==> src/rtl/shift_rows_pipe_pkg.sv <==
// Shared AES helpers: block-width legality, ShiftRows row offsets and the
// count encoding of the two-entry output buffer.
package shift_rows_pipe_pkg;

  typedef enum logic [1:0] {
    CNT_EMPTY = 2'd0,
    CNT_ONE   = 2'd1,
    CNT_FULL  = 2'd2
  } fifo_cnt_e;

  // Rijndael supports 4, 6 or 8 state columns.
  function automatic bit nb_legal(int nb);
    return (nb == 4) || (nb == 6) || (nb == 8);
  endfunction

  // Row offset C(r). Only the 256-bit block shifts rows 2 and 3 one further.
  function automatic int row_shift(int nb, int r);
    if (r == 0) return 0;
    if ((nb == 8) && (r >= 2)) return r + 1;
    return r;
  endfunction

endpackage

==> src/rtl/shift_rows_pipe_if.sv <==
// Valid/ready stream bundle around the ShiftRows stage: input beat with mode
// bit and tag, output beat with tag.
interface shift_rows_pipe_if #(
  parameter int NB    = 4,
  parameter int TAG_W = 4
);
  logic                in_valid;
  logic                in_ready;
  logic [32*NB-1:0]    in_data;
  logic                in_inv;
  logic [TAG_W-1:0]    in_tag;
  logic                out_valid;
  logic                out_ready;
  logic [32*NB-1:0]    out_data;
  logic [TAG_W-1:0]    out_tag;

  modport master (
    output in_valid, in_data, in_inv, in_tag, out_ready,
    input  in_ready, out_valid, out_data, out_tag
  );

  modport slave (
    input  in_valid, in_data, in_inv, in_tag, out_ready,
    output in_ready, out_valid, out_data, out_tag
  );
endinterface

==> src/rtl/shift_rows_perm.sv <==
// Combinational ShiftRows / InvShiftRows byte permutation. Byte k = r + 4c
// sits at state[W-1-8k -: 8]; the column index wraps modulo NB.
module shift_rows_perm
  import shift_rows_pipe_pkg::*;
#(
  parameter int NB = 4
) (
  input  logic [32*NB-1:0] state,
  input  logic             inv,
  output logic [32*NB-1:0] permuted
);
  localparam int W = 32 * NB;

  logic [W-1:0] fwd_state;
  logic [W-1:0] inv_state;

  // Both directions are pure wiring; the mode bit only selects between them.
  for (genvar r = 0; r < 4; r++) begin : g_row
    for (genvar c = 0; c < NB; c++) begin : g_col
      localparam int SRC_F = (c + row_shift(NB, r)) % NB;
      localparam int SRC_I = (c + NB - row_shift(NB, r)) % NB;
      assign fwd_state[W-1-8*(r+4*c) -: 8] = state[W-1-8*(r+4*SRC_F) -: 8];
      assign inv_state[W-1-8*(r+4*c) -: 8] = state[W-1-8*(r+4*SRC_I) -: 8];
    end
  end

  // Select the permutation requested for this beat.
  always_comb begin
    permuted = inv ? inv_state : fwd_state;
  end

endmodule

==> src/rtl/shift_rows_pipe.sv <==
// Registered, flow-controlled ShiftRows stage. The permutation is applied on
// the way into a two-entry buffer so in_ready depends on registered state only.
//
// count     | meaning
// ----------+--------------------------------------------------
// CNT_EMPTY | no beat held, out_valid low
// CNT_ONE   | head valid, room for one more beat
// CNT_FULL  | head and tail valid, in_ready low
module shift_rows_pipe
  import shift_rows_pipe_pkg::*;
#(
  parameter int NB    = 4,
  parameter int TAG_W = 4
) (
  input  logic               clk,
  input  logic               rst,
  shift_rows_pipe_if.slave   bus
);
  localparam int W = 32 * NB;

  if (!nb_legal(NB)) begin : g_bad_nb
    $error("shift_rows_pipe: NB must be 4, 6 or 8");
  end

  fifo_cnt_e        count;
  logic [W-1:0]     head_data;
  logic [TAG_W-1:0] head_tag;
  logic [W-1:0]     tail_data;
  logic [TAG_W-1:0] tail_tag;
  logic [W-1:0]     perm_data;
  logic             push;
  logic             pop;

  shift_rows_perm #(.NB(NB)) u_perm (
    .state    (bus.in_data),
    .inv      (bus.in_inv),
    .permuted (perm_data)
  );

  assign bus.in_ready  = (count != CNT_FULL) && !rst;
  assign bus.out_valid = (count != CNT_EMPTY);
  assign bus.out_data  = head_data;
  assign bus.out_tag   = head_tag;

  assign push = bus.in_valid && bus.in_ready;
  assign pop  = bus.out_valid && bus.out_ready;

  // Buffer occupancy and entry updates; the head only changes on a pop or
  // when the buffer was empty, so the outputs hold under backpressure.
  always_ff @(posedge clk) begin
    if (rst) begin
      count     <= CNT_EMPTY;
      head_data <= '0;
      head_tag  <= '0;
      tail_data <= '0;
      tail_tag  <= '0;
    end else begin
      case (count)
        CNT_EMPTY: begin
          if (push) begin
            head_data <= perm_data;
            head_tag  <= bus.in_tag;
            count     <= CNT_ONE;
          end
        end
        CNT_ONE: begin
          if (push && pop) begin
            head_data <= perm_data;
            head_tag  <= bus.in_tag;
          end else if (push) begin
            tail_data <= perm_data;
            tail_tag  <= bus.in_tag;
            count     <= CNT_FULL;
          end else if (pop) begin
            count <= CNT_EMPTY;
          end
        end
        CNT_FULL: begin
          if (pop) begin
            head_data <= tail_data;
            head_tag  <= tail_tag;
            count     <= CNT_ONE;
          end
        end
        default: count <= CNT_EMPTY;
      endcase
    end
  end

endmodule

==> src/flat_wrapper.sv <==
// flat-port wrapper written by rule: the top's interface ports become plain ports
module shift_rows_pipe_flat import shift_rows_pipe_pkg::*;
#(
  parameter int NB    = 4,
  parameter int TAG_W = 4
)
  (clk, rst, bus_in_valid, bus_in_data, bus_in_inv, bus_in_tag, bus_out_ready, bus_in_ready, bus_out_valid, bus_out_data, bus_out_tag);
  shift_rows_pipe_if #(.NB(NB), .TAG_W(TAG_W)) bus_i ();
  input  logic clk;
  input  logic rst;
  input wire logic [$bits(bus_i.in_valid)-1:0] bus_in_valid;
  input wire logic [$bits(bus_i.in_data)-1:0] bus_in_data;
  input wire logic [$bits(bus_i.in_inv)-1:0] bus_in_inv;
  input wire logic [$bits(bus_i.in_tag)-1:0] bus_in_tag;
  input wire logic [$bits(bus_i.out_ready)-1:0] bus_out_ready;
  output wire logic [$bits(bus_i.in_ready)-1:0] bus_in_ready;
  output wire logic [$bits(bus_i.out_valid)-1:0] bus_out_valid;
  output wire logic [$bits(bus_i.out_data)-1:0] bus_out_data;
  output wire logic [$bits(bus_i.out_tag)-1:0] bus_out_tag;
  assign bus_i.in_valid = bus_in_valid;
  assign bus_i.in_data = bus_in_data;
  assign bus_i.in_inv = bus_in_inv;
  assign bus_i.in_tag = bus_in_tag;
  assign bus_i.out_ready = bus_out_ready;
  assign bus_in_ready = bus_i.in_ready;
  assign bus_out_valid = bus_i.out_valid;
  assign bus_out_data = bus_i.out_data;
  assign bus_out_tag = bus_i.out_tag;
  shift_rows_pipe #(.NB(NB), .TAG_W(TAG_W)) u_core (.clk(clk), .rst(rst), .bus(bus_i));
endmodule
==> config.mk <==
export PLATFORM = ihp-sg13g2
export DESIGN_NAME = shift_rows_pipe_flat
export DESIGN_NICKNAME = d
export VERILOG_FILES = /design/src/rtl/shift_rows_pipe_pkg.sv /design/src/rtl/shift_rows_pipe_if.sv /design/src/rtl/shift_rows_perm.sv /design/src/rtl/shift_rows_pipe.sv /design/src/flat_wrapper.sv
export SDC_FILE = /design/constraint.sdc
export NUM_CORES = 1
export LEC_CHECK = 0
export BUFFER_PORTS_ARGS = -buffer_cell sg13g2_buf_2
export CORE_MARGIN = 20
export CORE_UTILIZATION = 51
export CTS_CLUSTER_DIAMETER = 120
export DETAILED_ROUTE_END_ITERATION = 16
export PLACE_DENSITY_LB_ADDON = 0.2
export RECOVER_POWER = 25
export SLEW_MARGIN = 30
export SYNTH_ARGS = -nofsm -noshare
export SYNTH_HDL_FRONTEND = slang
export SYNTH_SLANG_ARGS = --single-unit
export TNS_END_PERCENT = 30
==> constraint.sdc <==
create_clock -name clk -period 1.35 [get_ports clk]
set_clock_uncertainty 0.2 [all_clocks]
set_input_delay 0.0675 -clock clk [delete_from_list [all_inputs] [get_ports clk]]
set_output_delay 0.0675 -clock clk [all_outputs]
set_load 0.02 [all_outputs]
==> ihp-sg13g2_excerpts/config.mk <==
# Some lines of ihp-sg13g2/config.mk
# A value set with ?= is a default, which the design's own settings replace.
export DONT_USE_CELLS += \
sg13g2_lgcp_1 \
sg13g2_sighold \
sg13g2_slgcp_1 \
sg13g2_dfrbp_2
export MIN_ROUTING_LAYER    ?= Metal2
export MAX_ROUTING_LAYER    ?= Metal5
==> ihp-sg13g2_excerpts/tech.lef <==
# Some lines of ihp-sg13g2/lef/sg13g2_tech.lef
LAYER Metal1
  TYPE ROUTING ;
  DIRECTION HORIZONTAL ;
  PITCH 0.42 ;
  WIDTH 0.16 ;
END Metal1
LAYER Metal2
  TYPE ROUTING ;
  DIRECTION VERTICAL ;
  PITCH 0.48 ;
  WIDTH 0.20 ;
END Metal2
LAYER Metal3
  TYPE ROUTING ;
  DIRECTION HORIZONTAL ;
  PITCH 0.42 ;
  WIDTH 0.20 ;
END Metal3
LAYER Metal4
  TYPE ROUTING ;
  DIRECTION VERTICAL ;
  PITCH 0.48 ;
  WIDTH 0.20 ;
END Metal4
LAYER Metal5
  TYPE ROUTING ;
  DIRECTION HORIZONTAL ;
  PITCH 0.42 ;
  WIDTH 0.20 ;
END Metal5
# Some lines of ihp-sg13g2/lef/sg13g2_stdcell.lef
SITE CoreSite
  CLASS CORE ;
  SIZE 0.48 BY 3.78 ;
END CoreSite
==> ihp-sg13g2_excerpts/setRC.tcl <==
# Some lines of ihp-sg13g2/setRC.tcl
# kohm/um and pF/um, for estimates until the routed wires are extracted.
set_layer_rc -layer Metal2 -resistance 2.53519E-03 -capacitance 1.69121E-04
set_layer_rc -layer Metal3 -resistance 1.54329E-03 -capacitance 1.82832E-04
set_layer_rc -layer Metal4 -resistance 6.31424E-04 -capacitance 1.66454E-04
set_layer_rc -layer Metal5 -resistance 6.84051E-04 -capacitance 8.57431E-05
set_wire_rc -signal -resistance 2.07259E-03 -capacitance 1.73072E-04
set_wire_rc -clock -resistance 2.48603E-03 -capacitance 1.44812E-04
==> ihp-sg13g2_excerpts/cells.lib <==
/* An excerpt, not the whole library; the values are those that the flow read. It holds, for a
   selection of cell families, the type with the most instances after synthesis of the first run.
   Some cells of the worst setup path after layout of the first run are included. Delay tables are
   given for some arcs of that path, cut to the rows and columns near its slews and loads. Of an
   arc's conditions, only those that set its delay on the path are kept. The other tables are
   samples, cut to their first index points. Other cells, attributes and tables are omitted. */
/* ihp-sg13g2/lib/sg13g2_stdcell_typ_1p20V_25C.lib */
library (sg13g2_stdcell_typ_1p20V_25C) {
  delay_model : table_lookup;
  capacitive_load_unit (1,pf);
  leakage_power_unit : "1pW";
  time_unit : "1ns";
  voltage_unit : "1V";
  input_threshold_pct_fall : 50;
  input_threshold_pct_rise : 50;
  nom_temperature : 25;
  nom_voltage : 1.2;
  output_threshold_pct_fall : 50;
  output_threshold_pct_rise : 50;
  slew_lower_threshold_pct_fall : 20;
  slew_lower_threshold_pct_rise : 20;
  slew_upper_threshold_pct_fall : 80;
  slew_upper_threshold_pct_rise : 80;
  operating_conditions (sg13g2_stdcell_typ_1p20V_25C) {
    process : 1;
    temperature : 25;
    voltage : 1.2;
  }
  lu_table_template (TIMING_DELAY_7x7ds1) {
    variable_1 : input_net_transition;
    variable_2 : total_output_net_capacitance;
  }
  power_lut_template (passive_POWER_7x1ds1) {
    variable_1 : input_transition_time;
  }
  cell (sg13g2_a21oi_1) {
    area : 9.072;
    cell_leakage_power : 114.477;
    pin (Y) {
      direction : "output";
      function : "!((A1*A2)+B1)";
      max_capacitance : 0.3;
    }
    pin (A1) {
      direction : "input";
      capacitance : 0.00301392;
      rise_capacitance : 0.00298592;
      fall_capacitance : 0.00304192;
    }
    pin (A2) {
      direction : "input";
      capacitance : 0.00304949;
      rise_capacitance : 0.00309582;
      fall_capacitance : 0.00300316;
    }
    pin (B1) {
      direction : "input";
      capacitance : 0.00287829;
      rise_capacitance : 0.0029488;
      fall_capacitance : 0.00280779;
    }
  }
  cell (sg13g2_a221oi_1) {
    area : 14.5152;
    pin (Y) {
      direction : "output";
      function : "!((A1*A2)+(B1*B2)+C1)";
      max_capacitance : 0.3;
      timing () {
        related_pin : "A1";
        timing_sense : negative_unate;
        timing_type : combinational;
        when : "(A2 * B1 * !B2 * !C1)";
        cell_rise (TIMING_DELAY_7x7ds1) {
          index_1 ("0.0186, 0.0966");
          index_2 ("0.001, 0.0234");
          values ( \
            "0.10679, 0.30735", \
            "0.135137, 0.3378" \
          );
        }
      }
    }
    pin (A1) {
      direction : "input";
      capacitance : 0.00296655;
      rise_capacitance : 0.00294125;
      fall_capacitance : 0.00299185;
    }
    pin (A2) {
      direction : "input";
      capacitance : 0.00300247;
      rise_capacitance : 0.00305076;
      fall_capacitance : 0.00295419;
    }
    pin (B1) {
      direction : "input";
      capacitance : 0.00292453;
      rise_capacitance : 0.00291621;
      fall_capacitance : 0.00293285;
    }
    pin (B2) {
      direction : "input";
      capacitance : 0.00302059;
      rise_capacitance : 0.00308525;
      fall_capacitance : 0.00295594;
    }
    pin (C1) {
      direction : "input";
      capacitance : 0.0028559;
      rise_capacitance : 0.00293337;
      fall_capacitance : 0.00277843;
    }
  }
  cell (sg13g2_buf_2) {
    area : 9.072;
    pin (X) {
      direction : "output";
      function : "A";
      max_capacitance : 0.6;
      timing () {
        related_pin : "A";
        timing_sense : positive_unate;
        timing_type : combinational;
        cell_rise (TIMING_DELAY_7x7ds1) {
          index_1 ("0.0186, 0.0966, 0.174");
          index_2 ("0.001, 0.0468");
          values ( \
            "0.0560683, 0.126202", \
            "0.0935084, 0.164723", \
            "0.117733, 0.190429" \
          );
        }
      }
    }
    pin (A) {
      direction : "input";
      capacitance : 0.00261926;
      rise_capacitance : 0.002663;
      fall_capacitance : 0.00257552;
    }
  }
  cell (sg13g2_buf_8) {
    area : 23.5872;
    pin (X) {
      direction : "output";
      function : "A";
      max_capacitance : 2.4;
      timing () {
        related_pin : "A";
        timing_sense : positive_unate;
        timing_type : combinational;
        cell_fall (TIMING_DELAY_7x7ds1) {
          index_1 ("0.0186, 0.0966");
          index_2 ("0.001, 0.1872");
          values ( \
            "0.0630408, 0.128584", \
            "0.100198, 0.166951" \
          );
        }
      }
    }
    pin (A) {
      direction : "input";
      capacitance : 0.00856578;
      rise_capacitance : 0.00870885;
      fall_capacitance : 0.00842272;
    }
  }
  cell (sg13g2_dfrbpq_1) {
    area : 48.9888;
    cell_leakage_power : 510.516;
    pin (Q) {
      direction : "output";
      function : "IQ";
      max_capacitance : 0.3;
    }
    pin (CLK) {
      direction : "input";
      capacitance : 0.00276968;
      rise_capacitance : 0.00296935;
      fall_capacitance : 0.00253673;
      internal_power () {
        rise_power (passive_POWER_7x1ds1) {
          index_1 ("0.0186, 0.0966, 0.174");
          values ( \
            "0.0110468, 0.0106605, 0.0106869" \
          );
        }
      }
    }
    pin (D) {
      direction : "input";
      capacitance : 0.00141962;
      rise_capacitance : 0.00140953;
      fall_capacitance : 0.00142972;
    }
    pin (RESET_B) {
      direction : "input";
      capacitance : 0.00508666;
      rise_capacitance : 0.00509659;
      fall_capacitance : 0.00507838;
    }
    ff (IQ,IQN) {
      clear : "RESET_B'";
      clocked_on : "CLK";
      next_state : "D";
    }
  }
  cell (sg13g2_dfrbpq_2) {
    area : 50.8032;
    pin (Q) {
      direction : "output";
      function : "IQ";
      max_capacitance : 0.6;
      timing () {
        related_pin : "CLK";
        timing_sense : non_unate;
        timing_type : rising_edge;
        cell_fall (TIMING_DELAY_7x7ds1) {
          index_1 ("0.0186, 0.0966");
          index_2 ("0.001, 0.0468, 0.078");
          values ( \
            "0.166796, 0.229169, 0.264228", \
            "0.204373, 0.266674, 0.301771" \
          );
        }
      }
    }
    pin (CLK) {
      direction : "input";
      capacitance : 0.00277906;
      rise_capacitance : 0.00297907;
      fall_capacitance : 0.00254571;
    }
    pin (D) {
      direction : "input";
      capacitance : 0.00142328;
      rise_capacitance : 0.00141333;
      fall_capacitance : 0.00143324;
    }
    pin (RESET_B) {
      direction : "input";
      capacitance : 0.00513072;
      rise_capacitance : 0.00514108;
      fall_capacitance : 0.00512209;
    }
    ff (IQ,IQN) {
      clear : "RESET_B'";
      clocked_on : "CLK";
      next_state : "D";
    }
  }
  cell (sg13g2_mux2_1) {
    area : 18.144;
    cell_leakage_power : 246.339;
    pin (X) {
      direction : "output";
      function : "(!S*A0)+(S*A1)";
      max_capacitance : 0.3;
    }
    pin (A0) {
      direction : "input";
      capacitance : 0.00278055;
      rise_capacitance : 0.00282301;
      fall_capacitance : 0.00273808;
    }
    pin (A1) {
      direction : "input";
      capacitance : 0.00288461;
      rise_capacitance : 0.0029269;
      fall_capacitance : 0.00284232;
    }
    pin (S) {
      direction : "input";
      capacitance : 0.00505031;
      rise_capacitance : 0.00509659;
      fall_capacitance : 0.00500403;
    }
  }
  cell (sg13g2_nand2_1) {
    area : 7.2576;
    cell_leakage_power : 81.2456;
    pin (Y) {
      direction : "output";
      function : "!(A*B)";
      max_capacitance : 0.3;
    }
    pin (A) {
      direction : "input";
      capacitance : 0.00288593;
      rise_capacitance : 0.00292764;
      fall_capacitance : 0.00284422;
    }
    pin (B) {
      direction : "input";
      capacitance : 0.00297812;
      rise_capacitance : 0.00309603;
      fall_capacitance : 0.0028602;
    }
  }
  cell (sg13g2_nand2b_1) {
    area : 9.072;
    pin (Y) {
      direction : "output";
      function : "!(!A_N*B)";
      max_capacitance : 0.3;
      timing () {
        related_pin : "A_N";
        timing_sense : positive_unate;
        timing_type : combinational;
        cell_rise (TIMING_DELAY_7x7ds1) {
          index_1 ("0.0966, 0.174, 0.3294, 0.6408");
          index_2 ("0.001, 0.0234");
          values ( \
            "0.0854411, 0.151485", \
            "0.106475, 0.173123", \
            "0.136113, 0.205001", \
            "0.176159, 0.251246" \
          );
        }
      }
    }
    pin (A_N) {
      direction : "input";
      capacitance : 0.00224218;
      rise_capacitance : 0.0022721;
      fall_capacitance : 0.00221226;
    }
    pin (B) {
      direction : "input";
      capacitance : 0.00302537;
      rise_capacitance : 0.00314371;
      fall_capacitance : 0.00290704;
    }
  }
  cell (sg13g2_nand2b_2) {
    area : 14.5152;
    pin (Y) {
      direction : "output";
      function : "!(!A_N*B)";
      max_capacitance : 0.6;
      timing () {
        related_pin : "B";
        timing_sense : negative_unate;
        timing_type : combinational;
        cell_rise (TIMING_DELAY_7x7ds1) {
          index_1 ("0.0186, 0.0966");
          index_2 ("0.001, 0.0468");
          values ( \
            "0.0202435, 0.0865096", \
            "0.0386663, 0.129232" \
          );
        }
      }
    }
    pin (A_N) {
      direction : "input";
      capacitance : 0.00219968;
      rise_capacitance : 0.00223209;
      fall_capacitance : 0.00216728;
    }
    pin (B) {
      direction : "input";
      capacitance : 0.00561566;
      rise_capacitance : 0.00570838;
      fall_capacitance : 0.00552294;
    }
  }
  cell (sg13g2_nand3_1) {
    area : 9.072;
    pin (Y) {
      direction : "output";
      function : "!(A*B*C)";
      max_capacitance : 0.3;
      timing () {
        related_pin : "B";
        timing_sense : negative_unate;
        timing_type : combinational;
        cell_fall (TIMING_DELAY_7x7ds1) {
          index_1 ("0.0186, 0.0966, 0.174");
          index_2 ("0.001, 0.0234");
          values ( \
            "0.0533148, 0.188643", \
            "0.0793009, 0.223065", \
            "0.0964369, 0.254611" \
          );
        }
      }
    }
    pin (A) {
      direction : "input";
      capacitance : 0.00287977;
      rise_capacitance : 0.00291574;
      fall_capacitance : 0.0028438;
    }
    pin (B) {
      direction : "input";
      capacitance : 0.00300949;
      rise_capacitance : 0.00311491;
      fall_capacitance : 0.00290407;
    }
    pin (C) {
      direction : "input";
      capacitance : 0.00297917;
      rise_capacitance : 0.00310025;
      fall_capacitance : 0.00285809;
    }
  }
  cell (sg13g2_o21ai_1) {
    area : 9.072;
    cell_leakage_power : 126.64;
    pin (Y) {
      direction : "output";
      function : "!((A1+A2)*B1)";
      max_capacitance : 0.3;
    }
    pin (A1) {
      direction : "input";
      capacitance : 0.00337155;
      rise_capacitance : 0.00346418;
      fall_capacitance : 0.00327892;
    }
    pin (A2) {
      direction : "input";
      capacitance : 0.0033406;
      rise_capacitance : 0.00352754;
      fall_capacitance : 0.00315366;
    }
    pin (B1) {
      direction : "input";
      capacitance : 0.00320963;
      rise_capacitance : 0.00329962;
      fall_capacitance : 0.00311964;
    }
  }
}
---- Yosys cells after proc, flatten, opt, wreduce, memory -nomap -nowiden ----
Index checks and enable logic that the tools add are counted.
storage, ports and cells
  register bits ........................... 266
  input port bits ......................... 137
  output and inout port bits .............. 134
  logic and storage cells ................. 40
operators by class
  eq/ne operators ......................... 8
  multiplexer cells ....................... 15
  bitwise logic cells ..................... 1
  reduce and logical (&&, ||, !) cells .... 11
operators with widths
  operator                                             count
  two-way mux 128 bit                                  3
  case mux 128 bit (3 select lines)                    1
  two-way mux 120 bit                                  1
  two-way mux 4 bit                                    3
  case mux 4 bit (3 select lines)                      1
  two-way mux 2 bit                                    5
  AND reduction 4 bit                                  2
  != test 2 x 1 -> 1 bit, second input constant        3
  case mux 2 bit (3 select lines)                      1
  logical AND 1 bit                                    4
  != test 2 bit, second input constant                 2
  != test 3 x 1 -> 1 bit, second input constant        1
  AND reduction 3 bit                                  1
  nonzero test 3 bit                                   1
  equality test 2 x 1 -> 1 bit, second input constant  1
  equality test 2 bit, second input constant           1
  zero test 2 bit                                      1
  nonzero test 2 bit                                   1
  zero test 1 bit                                      1
  inverter 1 bit                                       1

---- Depth between registers and ports, before layout ----
Gate-level depths: netlist of the first run.
  word-level depth ........................ 6
  gate-level depth with buffers ........... 10
  gate-level depth less buffers ........... 4

---- By module ----
Synthesis of the first run repeated with hierarchy kept, for this count alone.
second synthesis, totals
  cell total of the unflattened synthesis .. 1631
  area total of the unflattened synthesis .. 26381.3 sq um
by module, submodules not included
  module           instances  cells each  area each (sq um)  seq. area each (sq um)
  shift_rows_pipe  1          1496        24430.9            13031.0
  shift_rows_perm  1          135         1950.5             0.0

---- Least setup slack after synthesis of the first run ----
No wires, ideal clock.
  path kind ............................... register to register
  from .................................... register u_core.count[1]
  to ...................................... register u_core.head_data[64] (netlist: u_core.bus.out_data[64])
  setup time .............................. 0.128 ns
  arrival ................................. 0.966 ns
  data required time ...................... 1.022 ns
  setup slack ............................. 0.057 ns
  cell stages (with the launch flop) ...... 11
  buffers on the path ..................... 6
  period minus slack after synthesis ...... 1.293 ns
  cell sequence ........................... dfrbpq_1 -> buf_8 -> nor2b_2 -> buf_8 -> nand2_1 -> buf_4 -> and2_1 -> buf_4 -> buf_8 -> buf_8 -> o21ai_1
between the ends
  cells in the longest elaborated chain, start to end .. 6
  elaborated cells between the ends (all ways) .. 15
  classes of those cells .................. eq/ne (6); mux (1); reduce/logical (8)
ends and longest elaborated chain
  item                              RTL line               RTL
  start: declaration                shift_rows_pipe.sv:25  fifo_cnt_e count;
  start signal: assignment          shift_rows_pipe.sv:52  count <= CNT_EMPTY;
  start signal: assignment          shift_rows_pipe.sv:63  count <= CNT_ONE;
  start signal: assignment          shift_rows_pipe.sv:73  count <= CNT_FULL;
  != test 2 bit                     shift_rows_pipe.sv:40  assign bus.in_ready = (count != CNT_FULL) && !rst;
  logical AND 1 bit                 shift_rows_pipe.sv:40
  logical AND 1 bit                 shift_rows_pipe.sv:45  assign push = bus.in_valid && bus.in_ready;
  logical AND 1 bit                 shift_rows_pipe.sv:67  if (push && pop) begin
  != test 2 x 1 -> 1 bit (no line)  n/a
  AND reduction 4 bit (no line)     n/a
  end signal: assignment            shift_rows_pipe.sv:61  head_data <= perm_data;
  end signal: assignment            shift_rows_pipe.sv:68  head_data <= perm_data;
  end signal: assignment            shift_rows_pipe.sv:80  head_data <= tail_data;
  end: declaration                  shift_rows_pipe.sv:26  logic [W-1:0] head_data;
Several ways; a longest one is shown, not always the timed one.
A chain may end at the register's enable or synchronous reset.

---- Worst setup path in the final report of the first run ----
  from .................................... register u_core.count[0]
  to ...................................... register u_core.head_data[114] (netlist: u_core.bus.out_data[114])
The elaborated chain is that of the path after synthesis.

---- Cells and area after synthesis of the first run, for the excerpt's cell types ----
instances and area
  cell type         count  area (sq um)
  dfrbpq_1          266    13031.0
  nand2_1           224    1625.7
  o21ai_1           180    1633.0
  a21oi_1           135    1224.7
  mux2_1            115    2086.6
  buf_2             59     535.2
  nand2b_1          36     326.6
  buf_8             18     424.6
  a221oi_1          17     246.8
  nand2b_2          1      14.5
  nand3_1           1      9.1
  other types (14)  445    3971.7
  all cells         1497   25129.4

---- Worst setup path after layout of the first run, arc by arc ----
Extracted parasitics: loads include the wires, and delays are computed at the effective capacitance, not at the whole load.
start of the path
  path kind ............................... register to register
  clock arrival at the launching flip-flop .. 0.3070 ns
arcs
  cell type  arc     edges       input wire delay (ns)  input transition (ns)  load capacitance (pF)  cell delay (ns)  arrival at the output (ns)
  dfrbpq_2   CLK->Q  rise->fall  0.0000                 0.0265                 0.0256                 0.2040           0.5110
  nand2b_2   B->Y    fall->rise  0.0003                 0.0517                 0.0177                 0.0559           0.5672
  buf_2      A->X    rise->rise  0.0002                 0.0517                 0.0117                 0.0884           0.6558
  nand3_1    B->Y    rise->fall  0.0002                 0.0356                 0.0095                 0.1111           0.7670
  buf_2      A->X    fall->fall  0.0001                 0.1056                 0.0118                 0.1149           0.8820
  buf_8      A->X    fall->fall  0.0002                 0.0329                 0.0699                 0.0929           0.9752
  buf_8      A->X    fall->fall  0.0010                 0.0411                 0.0228                 0.0814           1.0575
  a221oi_1   A1->Y   fall->rise  0.0005                 0.0244                 0.0097                 0.1868           1.2448
  nand2b_1   A_N->Y  rise->rise  0.0002                 0.1841                 0.0064                 0.1246           1.3695
at the end point
  arrival ................................. 1.3696 ns
  data required time ...................... 1.3349 ns
  setup slack ............................. -0.0347 ns

==> results of run 1 <==
==> kinds of logic (layout without fill, tap and decap cells) <==
logic type / Yosys count / after routing
AOI/OAI and AO/OA: 332 / 332
DFF: 266 / 266
buffers and inverters: 205 / 832
other: 1 / 266
muxes: 115 / 115
and+or+nand+nor: 578 / 578
==> worst paths after layout <==
check / start / endpoint / slack, ps
hold / removal: rst / u_core.bus.out_data[85] / 50
hold reg to reg: u_core.bus.out_data[21] / u_core.bus.out_data[21] / 90
setup / recovery: u_core.count[0] / u_core.bus.out_data[114] / -30
setup reg to reg: u_core.count[0] / u_core.bus.out_data[114] / -30
==> power groups by stage <==
| stage | Clock, W | Sequential (W) | Combinational (W) |
|---|---|---|---|
| 3_5_place_dp | 0 | 0.0112 | 0.00163 |
| 2_1_floorplan | 0 | 0.0113 | 0.000827 |
| 4_1_cts | 0.00734 | 0.0111 | 0.00198 |
| 3_3_place_gp | 0 | 0.0112 | 0.00160 |
| 6_report | 0.00732 | 0.0111 | 0.00216 |
| 5_1_grt | 0.00763 | 0.0111 | 0.00232 |
==> cell type report <==
cell class                      instances  area (um2)
Timing Repair Buffer                  733        9290
Multi-Input combinational cell       1025       10400
Inverter                               49         267
Clock buffer                           50        2070
Fill cell                            1989       11600
Tie cell                              266        1930
Sequential cell                       266       13000
==> critical path, cell delays in order, from the launching register on <==
cell      delay (ps)
dfrbpq_2         200
nand2b_2          60
buf_2             90
nand3_1          110
buf_2            110
buf_8             90
buf_8             80
a221oi_1         190
nand2b_1         120
==> cell usage after synthesis <==
master / number / share of area
buf_4: 16 / 0.0092
nor2_1: 95 / 0.027
nand4_1: 132 / 0.057
tiehi: 1 / 0.00029
nor2b_1: 17 / 0.0061
nor2b_2: 2 / 0.0010
nand3b_1: 1 / 0.00051
a21oi_1: 135 / 0.049
nand2b_1: 36 / 0.013
inv_1: 49 / 0.011
nand2b_2: 1 / 0.00058
nor4_1: 1 / 0.00043
dfrbpq_1: 266 / 0.52
mux2_1: 115 / 0.083
buf_1: 63 / 0.018
nor3_1: 48 / 0.017
a221oi_1: 17 / 0.0098
nand2_1: 224 / 0.065
nand3_1: 1 / 0.00036
buf_8: 18 / 0.017
or2_1: 2 / 0.00072
buf_2: 59 / 0.021
and2_1: 1 / 0.00036
o21ai_1: 180 / 0.065
and3_1: 17 / 0.0086
==> sequential cells by signal, summed over array words and instances (netlist names) <==
signal	flops
u_core.tail_data	128
u_core.tail_tag	4
u_core.bus.out_data	128
u_core.bus.out_tag	4
u_core.count	2
==> placed cells by master (no fill, tap or decap) <==
cell,netlist,layout
tiehi,1,266
dfrbpq_1,266,264
buf_2,59,260
nand2_1,224,210
buf_1,63,182
o21ai_1,180,180
dlygate4sd3_1,0,172
nand4_1,132,132
a21oi_1,135,123
mux2_1,115,115
nor2_1,95,87
buf_8,18,80
buf_16,0,55
inv_1,49,49
nor3_1,48,41
nand2b_1,36,36
buf_4,16,31
nor2b_1,17,17
a221oi_1,17,17
and3_1,17,17
nand2_2,0,14
a21oi_2,0,12
nor2_2,0,8
nor3_2,0,7
dlygate4sd2_1,0,3
or2_1,2,2
nor2b_2,2,2
dfrbpq_2,0,2
nand2b_2,1,1
nor4_2,0,1
nand3b_1,1,1
nand3_1,1,1
and2_2,0,1
==> timing repair <==
item / CTS / global route
resized for setup: 19 / 168
hold buffers: 175 / 1
setup buffers: 2 / 14
endpoints found under the setup margin: 164 / 222
pin swaps: 1 / 50
hold endpoints to repair: 265 / 1
gates cloned: 0 / 0
==> through the flow <==
step	hold slack (ps)	setup TNS, ps	cells
floorplan	-73.8	0	1762
global placement	45.0	-181	2142
detailed placement	51.0	-4580	2149
CTS	4.48	0	2376
global route	35.1	-3590	2389
finish	48.0	-135	2389
==> metal layers <==
| metal | global-route usage | wire length, um |
|---|---|---|
| Metal2 | 0.323 | 36300 |
| Metal3 | 0.172 | 26300 |
| Metal4 | 0.00788 | 3570 |
| Metal5 | 0 | 33 |
==> impl_metrics.ini, run 1 <==
[run_status]
status = finished, violations left
violations = setup timing

[timing]
drv_fanout = 0
fin_ws_ps = -34.7
setup_viol = 15
relSlewSlack = 0.921
finalHoldViolCount = 0
period_needed_ps = 1380
rsz0062_at_grt = yes
worst_slew_pin_slew_ps = 198
finalMaxSlewViolations = 0
fmax_mhz = 722
post-route-period-util = 1.03

[global_route]
antenna_found_initial = 0
grt_pass1_vias = 13800
grt_max_degree = 9
grt_pass1_wl_mm = 98.5
overflow = 0
grtUsageTotal = 0.121

[placed_design]
dp_hpwl_mm = 48.1
io_buffers = 270
place_ws_ps = -161
placed_area_um2 = 30900
gp_congestion = 0.575

[pwr]
p_comb_frac = 0.105
vdd_drop_max_mv = 11.7
cellPowerDensity_nw_per_um2 = 558
p_int_w = 0.0170
swShare = 0.176
seq_power_share = 0.540
finalPower_w = 0.0206
p_switching_w = 0.00362
power_frac_clock = 0.355
leakagePower_nw = 1060

[clocking]
cts_tree = built
insertion_delay_ps = 310
cts_max_path_buffers = 3
path_clk_slew_ps = 30
clockRootBuffer = buf_8
cts_sinks = 266
htree_levels = 3
cts_buffers = 43

[routing]
drcViolationCount = 0
wirelength_mm = 66.2
via_per_inst = 5.90
ant_nets = 0
first_pass_iters = 5
num_vias = 14100
drt_iter0_drc = 944
wl_per_cell_um = 27.7

[job]
cap_violations = 0

[setup_path]
endpoint_kind = flop
startpoint_type = flop
cp.required_ps = 1330
crit_type = flop to flop
cp_max_fo = 6
rr_worst_depth = 8
worst_ep_arrival_time_ps = 1370

[floorplanning]
die_area_um2 = 68600
tap_cells = 0
core_um2 = 48600
rows = 58
initial_utilization = 0.517
io_pins = 271
dieHeight_um = 262
die_x_um = 262

[min_path]
min_path_cells = 5
hp-class = input pin to flop

[yosys]
synthXorXnorAreaFrac = 0
netlist_area_um2 = 25100
synth_compound_area_frac = 0.124
synthCells = 1497
synth_cell_types = 25
synth_comb_area_leader = simple AND/OR/NAND/NOR gates
synthMuxAreaShare = 0.0830
ys_seq_elements = 266
ys_seq_area_frac = 0.519
synthSimpleGateAreaFrac = 0.198
syn_area_per_cell_um2 = 16.8
ys.warnings.count = 1

[layout]
drive_gt1_frac = 0.198
finalInstanceArea_um2 = 37000
fin_nets = 2521
area_delta_synth_final_pct = 47.2
final_util = 0.761
antennaDiodeCount = 0
Note: power is estimated with default switching activity, not from simulation.
==> inputs of run 2 (changes only) <==
CORE_UTILIZATION = 52   (was 51)
SYNTH_HIERARCHICAL = 1   (was default)
==> run 2 against run 1 <==
Net effect:
- the flow finishes with violations (hold timing, setup timing)
- register-to-register slack is essentially flat
- count of clock-buffer cells in the layout is the same
- combinational power is essentially flat
- die area grew 2.5%
- global-route usage shrank 0.33 points
- critical path depth shrank 2
- cell area grew 0.95%
- worst setup slack gained 3.8 ps
- maximum frequency grew 0.27%
- cell count grew 3.1%
- core utilization shrank 0.26 points
- highest routed layer is now Metal4
==> impl_metrics.ini, run 2 <==
[routing]
wl_per_cell_um = 26.6
metal3_length_mm = 26.1
drt_iter0_drc = 881
ant_nets = 0
first_pass_iters = 5
routed-wl-metal4_mm = 3.02
wl_metal2_mm = 36.4
num_vias = 14100
via_per_inst = 5.70
drcViolationCount = 0
wirelength_mm = 65.5

[global_route]
grtUsageTotal = 0.118
grtUsagemetal2 = 0.316
grt_pass1_wl_mm = 98.6
grtUsagemetal3 = 0.169
metal4_usage = 0.00401
grt_max_degree = 9
overflow = 0
grt_pass1_vias = 14000
antenna_found_initial = 0
gr-max-usage-layer = Metal2

[timing]
fin_ws_ps = -30.9
worst_slew_pin_slew_ps = 294
period_needed_ps = 1380
holdWs_ps = -10.2
post-route-period-util = 1.02
relSlewSlack = 0.883
fmax_mhz = 724
setup_viol = 7
finalMaxSlewViolations = 0
finalHoldViolCount = 2
drv_fanout = 0
rsz0062_at_grt = yes

[layout]
area_delta_synth_final_pct = 41.5
antennaDiodeCount = 0
finalInstanceArea_um2 = 37300
drive_gt1_frac = 0.192
fin_nets = 2596
fill_cells = 2069
final_util = 0.758
layout_common_cells = buf_2 (278), nand2_1 (266), tiehi (266)
final_common_cell = buf_2

[setup_path]
cp_max_fo = 2
crit_type = input pin to flop
cp.required_ps = 1330
startpoint_type = input pin
path_common_cell = dlygate4sd3_1
cp_slowest_cell = dlygate4sd3_1
endpoint_kind = flop
crit_chain = dlygate4sd3_1, buf_2, mux2_1, dlygate4sd3_1, a221oi_1, nor3_1
critPathMaxStageDelay_ps = 400
worst_ep_arrival_time_ps = 1360

[run_status]
status = finished, violations left
violations = hold timing, setup timing

[yosys]
synthCells = 1631
ys.warnings.count = 5
synthMostInstantiatedCell = nand2_1
ys_seq_area_frac = 0.494
syn_area_per_cell_um2 = 16.2
netlist_area_um2 = 26400
synth_top_area_cell = dfrbpq_1
synth_cell_types = 22
synth_common_cells = nand2_1 (267), dfrbpq_1 (266), nor2_1 (134), nor3_1 (134), nand2b_1 (133)
synthTopCellsByArea = dfrbpq_1 (49%), nand2_1 (7.3%), a221oi_1 (7.3%)
synth_top_flop_cell = dfrbpq_1
ys_seq_elements = 266
netlist.area_leader.share = 0.494

[placed_design]
dp_hpwl_mm = 47.4
io_buffers = 270
placed_area_um2 = 31500
gp_congestion = 0.537

[clocking]
cts_tree = built
cts_sinks = 266
path_clk_slew_ps = 30
cts_max_path_buffers = 3
cts_buffers = 43
clockRootBuffer = buf_8
insertion_delay_ps = 310
htree_levels = 3

[floorplanning]
die_x_um = 265
initial_utilization = 0.536
core_um2 = 49300
dieHeight_um = 265
die_area_um2 = 70400
rows = 58
io_pins = 271
tap_cells = 0

[pwr]
cellPowerDensity_nw_per_um2 = 556
leakagePower_nw = 1070
vdd_drop_max_mv = 13.1

[min_path]
hp-class = input pin to flop

[job]
cap_violations = 0
run 2: what timing repair did:
action | CTS | global route
setup endpoints to repair | 220 | 178
endpoints found under the hold margin | 260 | 0
resized for setup | 39 | 97
pin swaps | 17 | 51
hold buffers | 172 | 0
cloned | 0 | 0
setup buffers | 5 | 6
run 2: final cells by class:
class,count,area (um2),area share
Clock buffer,50,2070,0.0555
Tie cell,266,1930,0.0517
Inverter,2,10.9,0.000292
Timing Repair Buffer,741,9170,0.246
Sequential cell,266,13000,0.349
Multi-Input combinational cell,1139,11100,0.298
run 2: logic make-up after synthesis:
group           after synthesis  share of synthesized area
simple gates                807                      0.251
compound gates              267                      0.119
flops                       266                      0.494
buf+inv                     225                     0.0911
mux                          65                     0.0450
other cells                   1                   0.000275
run 2: routing by layer:
layer | up-vias | part of all wire
Metal5 | - | 0
Metal4 | 0 | 0.046
Metal3 | 479 | 0.40
Metal2 | 6443 | 0.56
Metal1 | 7132 | -
run 2: worst max-delay path: cells and delay by family:
| kind | cells | cell delay, ps |
|---|---|---|
| AO/OA/AOI/OAI | 1 | 220 |
| multiplexers | 1 | 120 |
| AND/OR/NAND/NOR | 1 | 70 |
| buffers and inverters | 3 | 870 |
run 2: final timing paths:
| path | end | cells after the start | startpoint | slack (ps) |
|---|---|---|---|---|
| setup / recovery | u_core/bus.out_data[55] | 6 | bus_in_data[87] | -30 |
| hold / removal | u_core/bus.out_data[4] | 5 | rst | -10 |
| setup reg to reg | u_core/bus.out_data[84] | 6 | u_core/count[0] | -20 |
| hold reg to reg | u_core/tail_data[4] | 2 | u_core/tail_data[4] | 90 |
run 2: per-stage QoR:
| stage | power (W) | hold WS, ps | TNS, ps | worst slack [ps] | std cells |
|---|---|---|---|---|---|
| 6_report | 0.0208 | -10.2 | -93.5 | -30.9 | 2464 |
| 3_3_place_gp | 0.0131 | 50.1 | -286 | -51.3 | 2232 |
| 3_5_place_dp | 0.0131 | 54.9 | -12150 | -246 | 2234 |
| 2_1_floorplan | 0.0124 | -26.7 | 0 | 173 | 1896 |
| 5_1_grt | 0.0213 | 1.62 | -3620 | -76.2 | 2464 |
| 4_1_cts | 0.0207 | 3.68 | -266 | -34.1 | 2461 |
run 2: where the power goes:
group	internal, W	total (W)	switching [W]
sequential	0.0111	0.0112	0.000117
clock	0.00488	0.00735	0.00247
combinational	0.00108	0.00218	0.00110
==> inputs of run 3 (changes only) <==
SKIP_LAST_GASP = 1   (was default)
==> run 3 against run 2 <==
Net effect:
- largest cell class unchanged
- routed wire length fell by 0.52%
- the run still ends with hold timing, setup timing unresolved
- sequential share of layout area rose by 0.17 points
- combinational power barely moved
- maximum frequency rose by 0.73%
- non-clock buffer count fell by 3
==> impl_metrics.ini, run 3 (synthesis results as in run 2) <==
[run_status]
status = finished, violations left
violations = hold timing, setup timing

[job]
cap_violations = 0

[timing]
fin_ws_ps = -20.9
holdWs_ps = -16.2
worst_slew_pin_slew_ps = 271
finalMaxSlewViolations = 0
finalHoldViolCount = 6
rsz0062_at_grt = yes
period_needed_ps = 1370
fin_tns_setup_ps = -83.5
fmax_mhz = 729
drv_fanout = 0
relSlewSlack = 0.892
post-route-period-util = 1.02
setup_viol = 9

[global_route]
antenna_found_initial = 0
grt_pass1_vias = 14100
metal4_usage = 0.00401
grtUsageTotal = 0.118
grtUsagemetal2 = 0.316
grt_max_degree = 9
grtUsagemetal3 = 0.169
grt_pass1_wl_mm = 98.7
gr-max-usage-layer = Metal2
overflow = 0

[placed_design]
io_buffers = 270
gp_congestion = 0.537
dp_hpwl_mm = 47.4
placedCellCount = 2234

[setup_path]
crit_type = input pin to flop
r2r-start = u_core/count[0]
startpoint_type = input pin
path_common_cell = buf_1
worst_ep_arrival_time_ps = 1320
endpoint_kind = flop
r2r-end = u_core/bus.out_data[56]
cp_slowest_cell = dlygate4sd3_1
cp.required_ps = 1300
critPathMaxStageDelay_ps = 430
path_delay_family = buffers and inverters
cp_num_cells = 7
cp_max_fo = 8
rr_worst_depth = 7
worst-path-buf-inv = 6
rrSetupSlack_ps = -10
crit_chain = buf_2, buf_4, dlygate4sd3_1, buf_1, buf_1, buf_1, nor3_1

[routing]
first_pass_iters = 5
drcViolationCount = 0
wl_per_cell_um = 26.5
wirelength_mm = 65.2
num_vias = 14000
ant_nets = 0
via_per_inst = 5.69
drt_iter0_drc = 960

[floorplanning]
core_um2 = 49300
die_x_um = 265
tap_cells = 0
rows = 58
io_pins = 271
initial_utilization = 0.536
dieHeight_um = 265
die_area_um2 = 70400

[layout]
area_delta_synth_final_pct = 40.8
antennaDiodeCount = 0
layout_common_cells = buf_2 (273), nand2_1 (266), tiehi (266)
instances_no_fill = 2461
final_util = 0.754
final_common_cell = buf_2
drive_gt1_frac = 0.187
fin_nets = 2593

[min_path]
min_to = u_core/bus.out_data[4]
min_path_cells = 5
hp-class = input pin to flop
hp-start = rst

[clocking]
clockRootBuffer = buf_8
cts_max_path_buffers = 3
insertion_delay_ps = 310
cts_sinks = 266
htree_levels = 3
path_clk_slew_ps = 30
cts_buffers = 43
cts_tree = built

[pwr]
finalPower_w = 0.0207
cellPowerDensity_nw_per_um2 = 558
leakagePower_nw = 1080
vdd_drop_max_mv = 13.1
==> run 3: cell count changes in the layout (fill, tap and decap cells not counted), moves of 2 or more <==
cell / change
buf_1: +6
buf_16: -3
buf_2: -5
buf_4: -3
buf_8: +2
nor3_1: +6
nor3_2: -6
==> run 3: worst max-delay path by stage <==
stage	startpoint	end
floorplan	u_core/count[1]	u_core/bus.out_data[34]
global placement	u_core/count[0]	u_core/bus.out_data[104]
detailed placement	u_core/count[0]	u_core/bus.out_data[55]
CTS	u_core/count[1]	bus_in_ready
global route	u_core/count[0]	u_core/bus.out_data[69]
finish	rst	u_core/bus.out_data[51]
==> run 3: layout make-up <==
| type | count | area (um2) |
|---|---|---|
| inverters | 2 | 10.9 |
| tie cells | 266 | 1930 |
| fillers | 2089 | 12100 |
| clock buffers | 50 | 2070 |
| flip-flops and latches | 266 | 13000 |
| repair buffers | 738 | 9040 |
| multi-input cells | 1139 | 11100 |
==> run 3: per-layer routing <==
layer	share of wire	wire length (um)	vias up
Metal3	0.40	26000	443
Metal5	0	0	-
Metal4	0.045	2960	0
Metal1	-	-	7124
Metal2	0.56	36200	6431
==> run 3: stage by stage <==
| step | instance area, um2 | worst slack, ps |
|---|---|---|
| final | 37200 | -20.9 |
| after global routing | 37200 | -88.2 |
| after CTS | 36700 | -34.1 |
| after detailed placement | 31500 | -246 |
| after global placement | 31500 | -51.3 |
| after floorplan | 28300 | 173 |
==> run 3: tightest hold or removal path: cells and delay by family <==
family | cells | cell delay, ps
buffers and inverters | 4 | 330
AND/OR/NAND/NOR | 1 | 50
==> run 3: report_power, final <==
group	total (W)	internal [W]	switching (W)
clock network	0.00734	0.00488	0.00246
logic	0.00217	0.00108	0.00109
registers	0.0112	0.0111	0.000117
total	0.0207	0.0171	0.00367
==> run 3: timing repair <==
item                                    CTS  global route
hold endpoints to repair                260             0
setup buffers                             5             3
endpoints found under the setup margin  220           163
hold buffers                            172             0
gates resized for setup                  36            82
pin swaps                                16            57
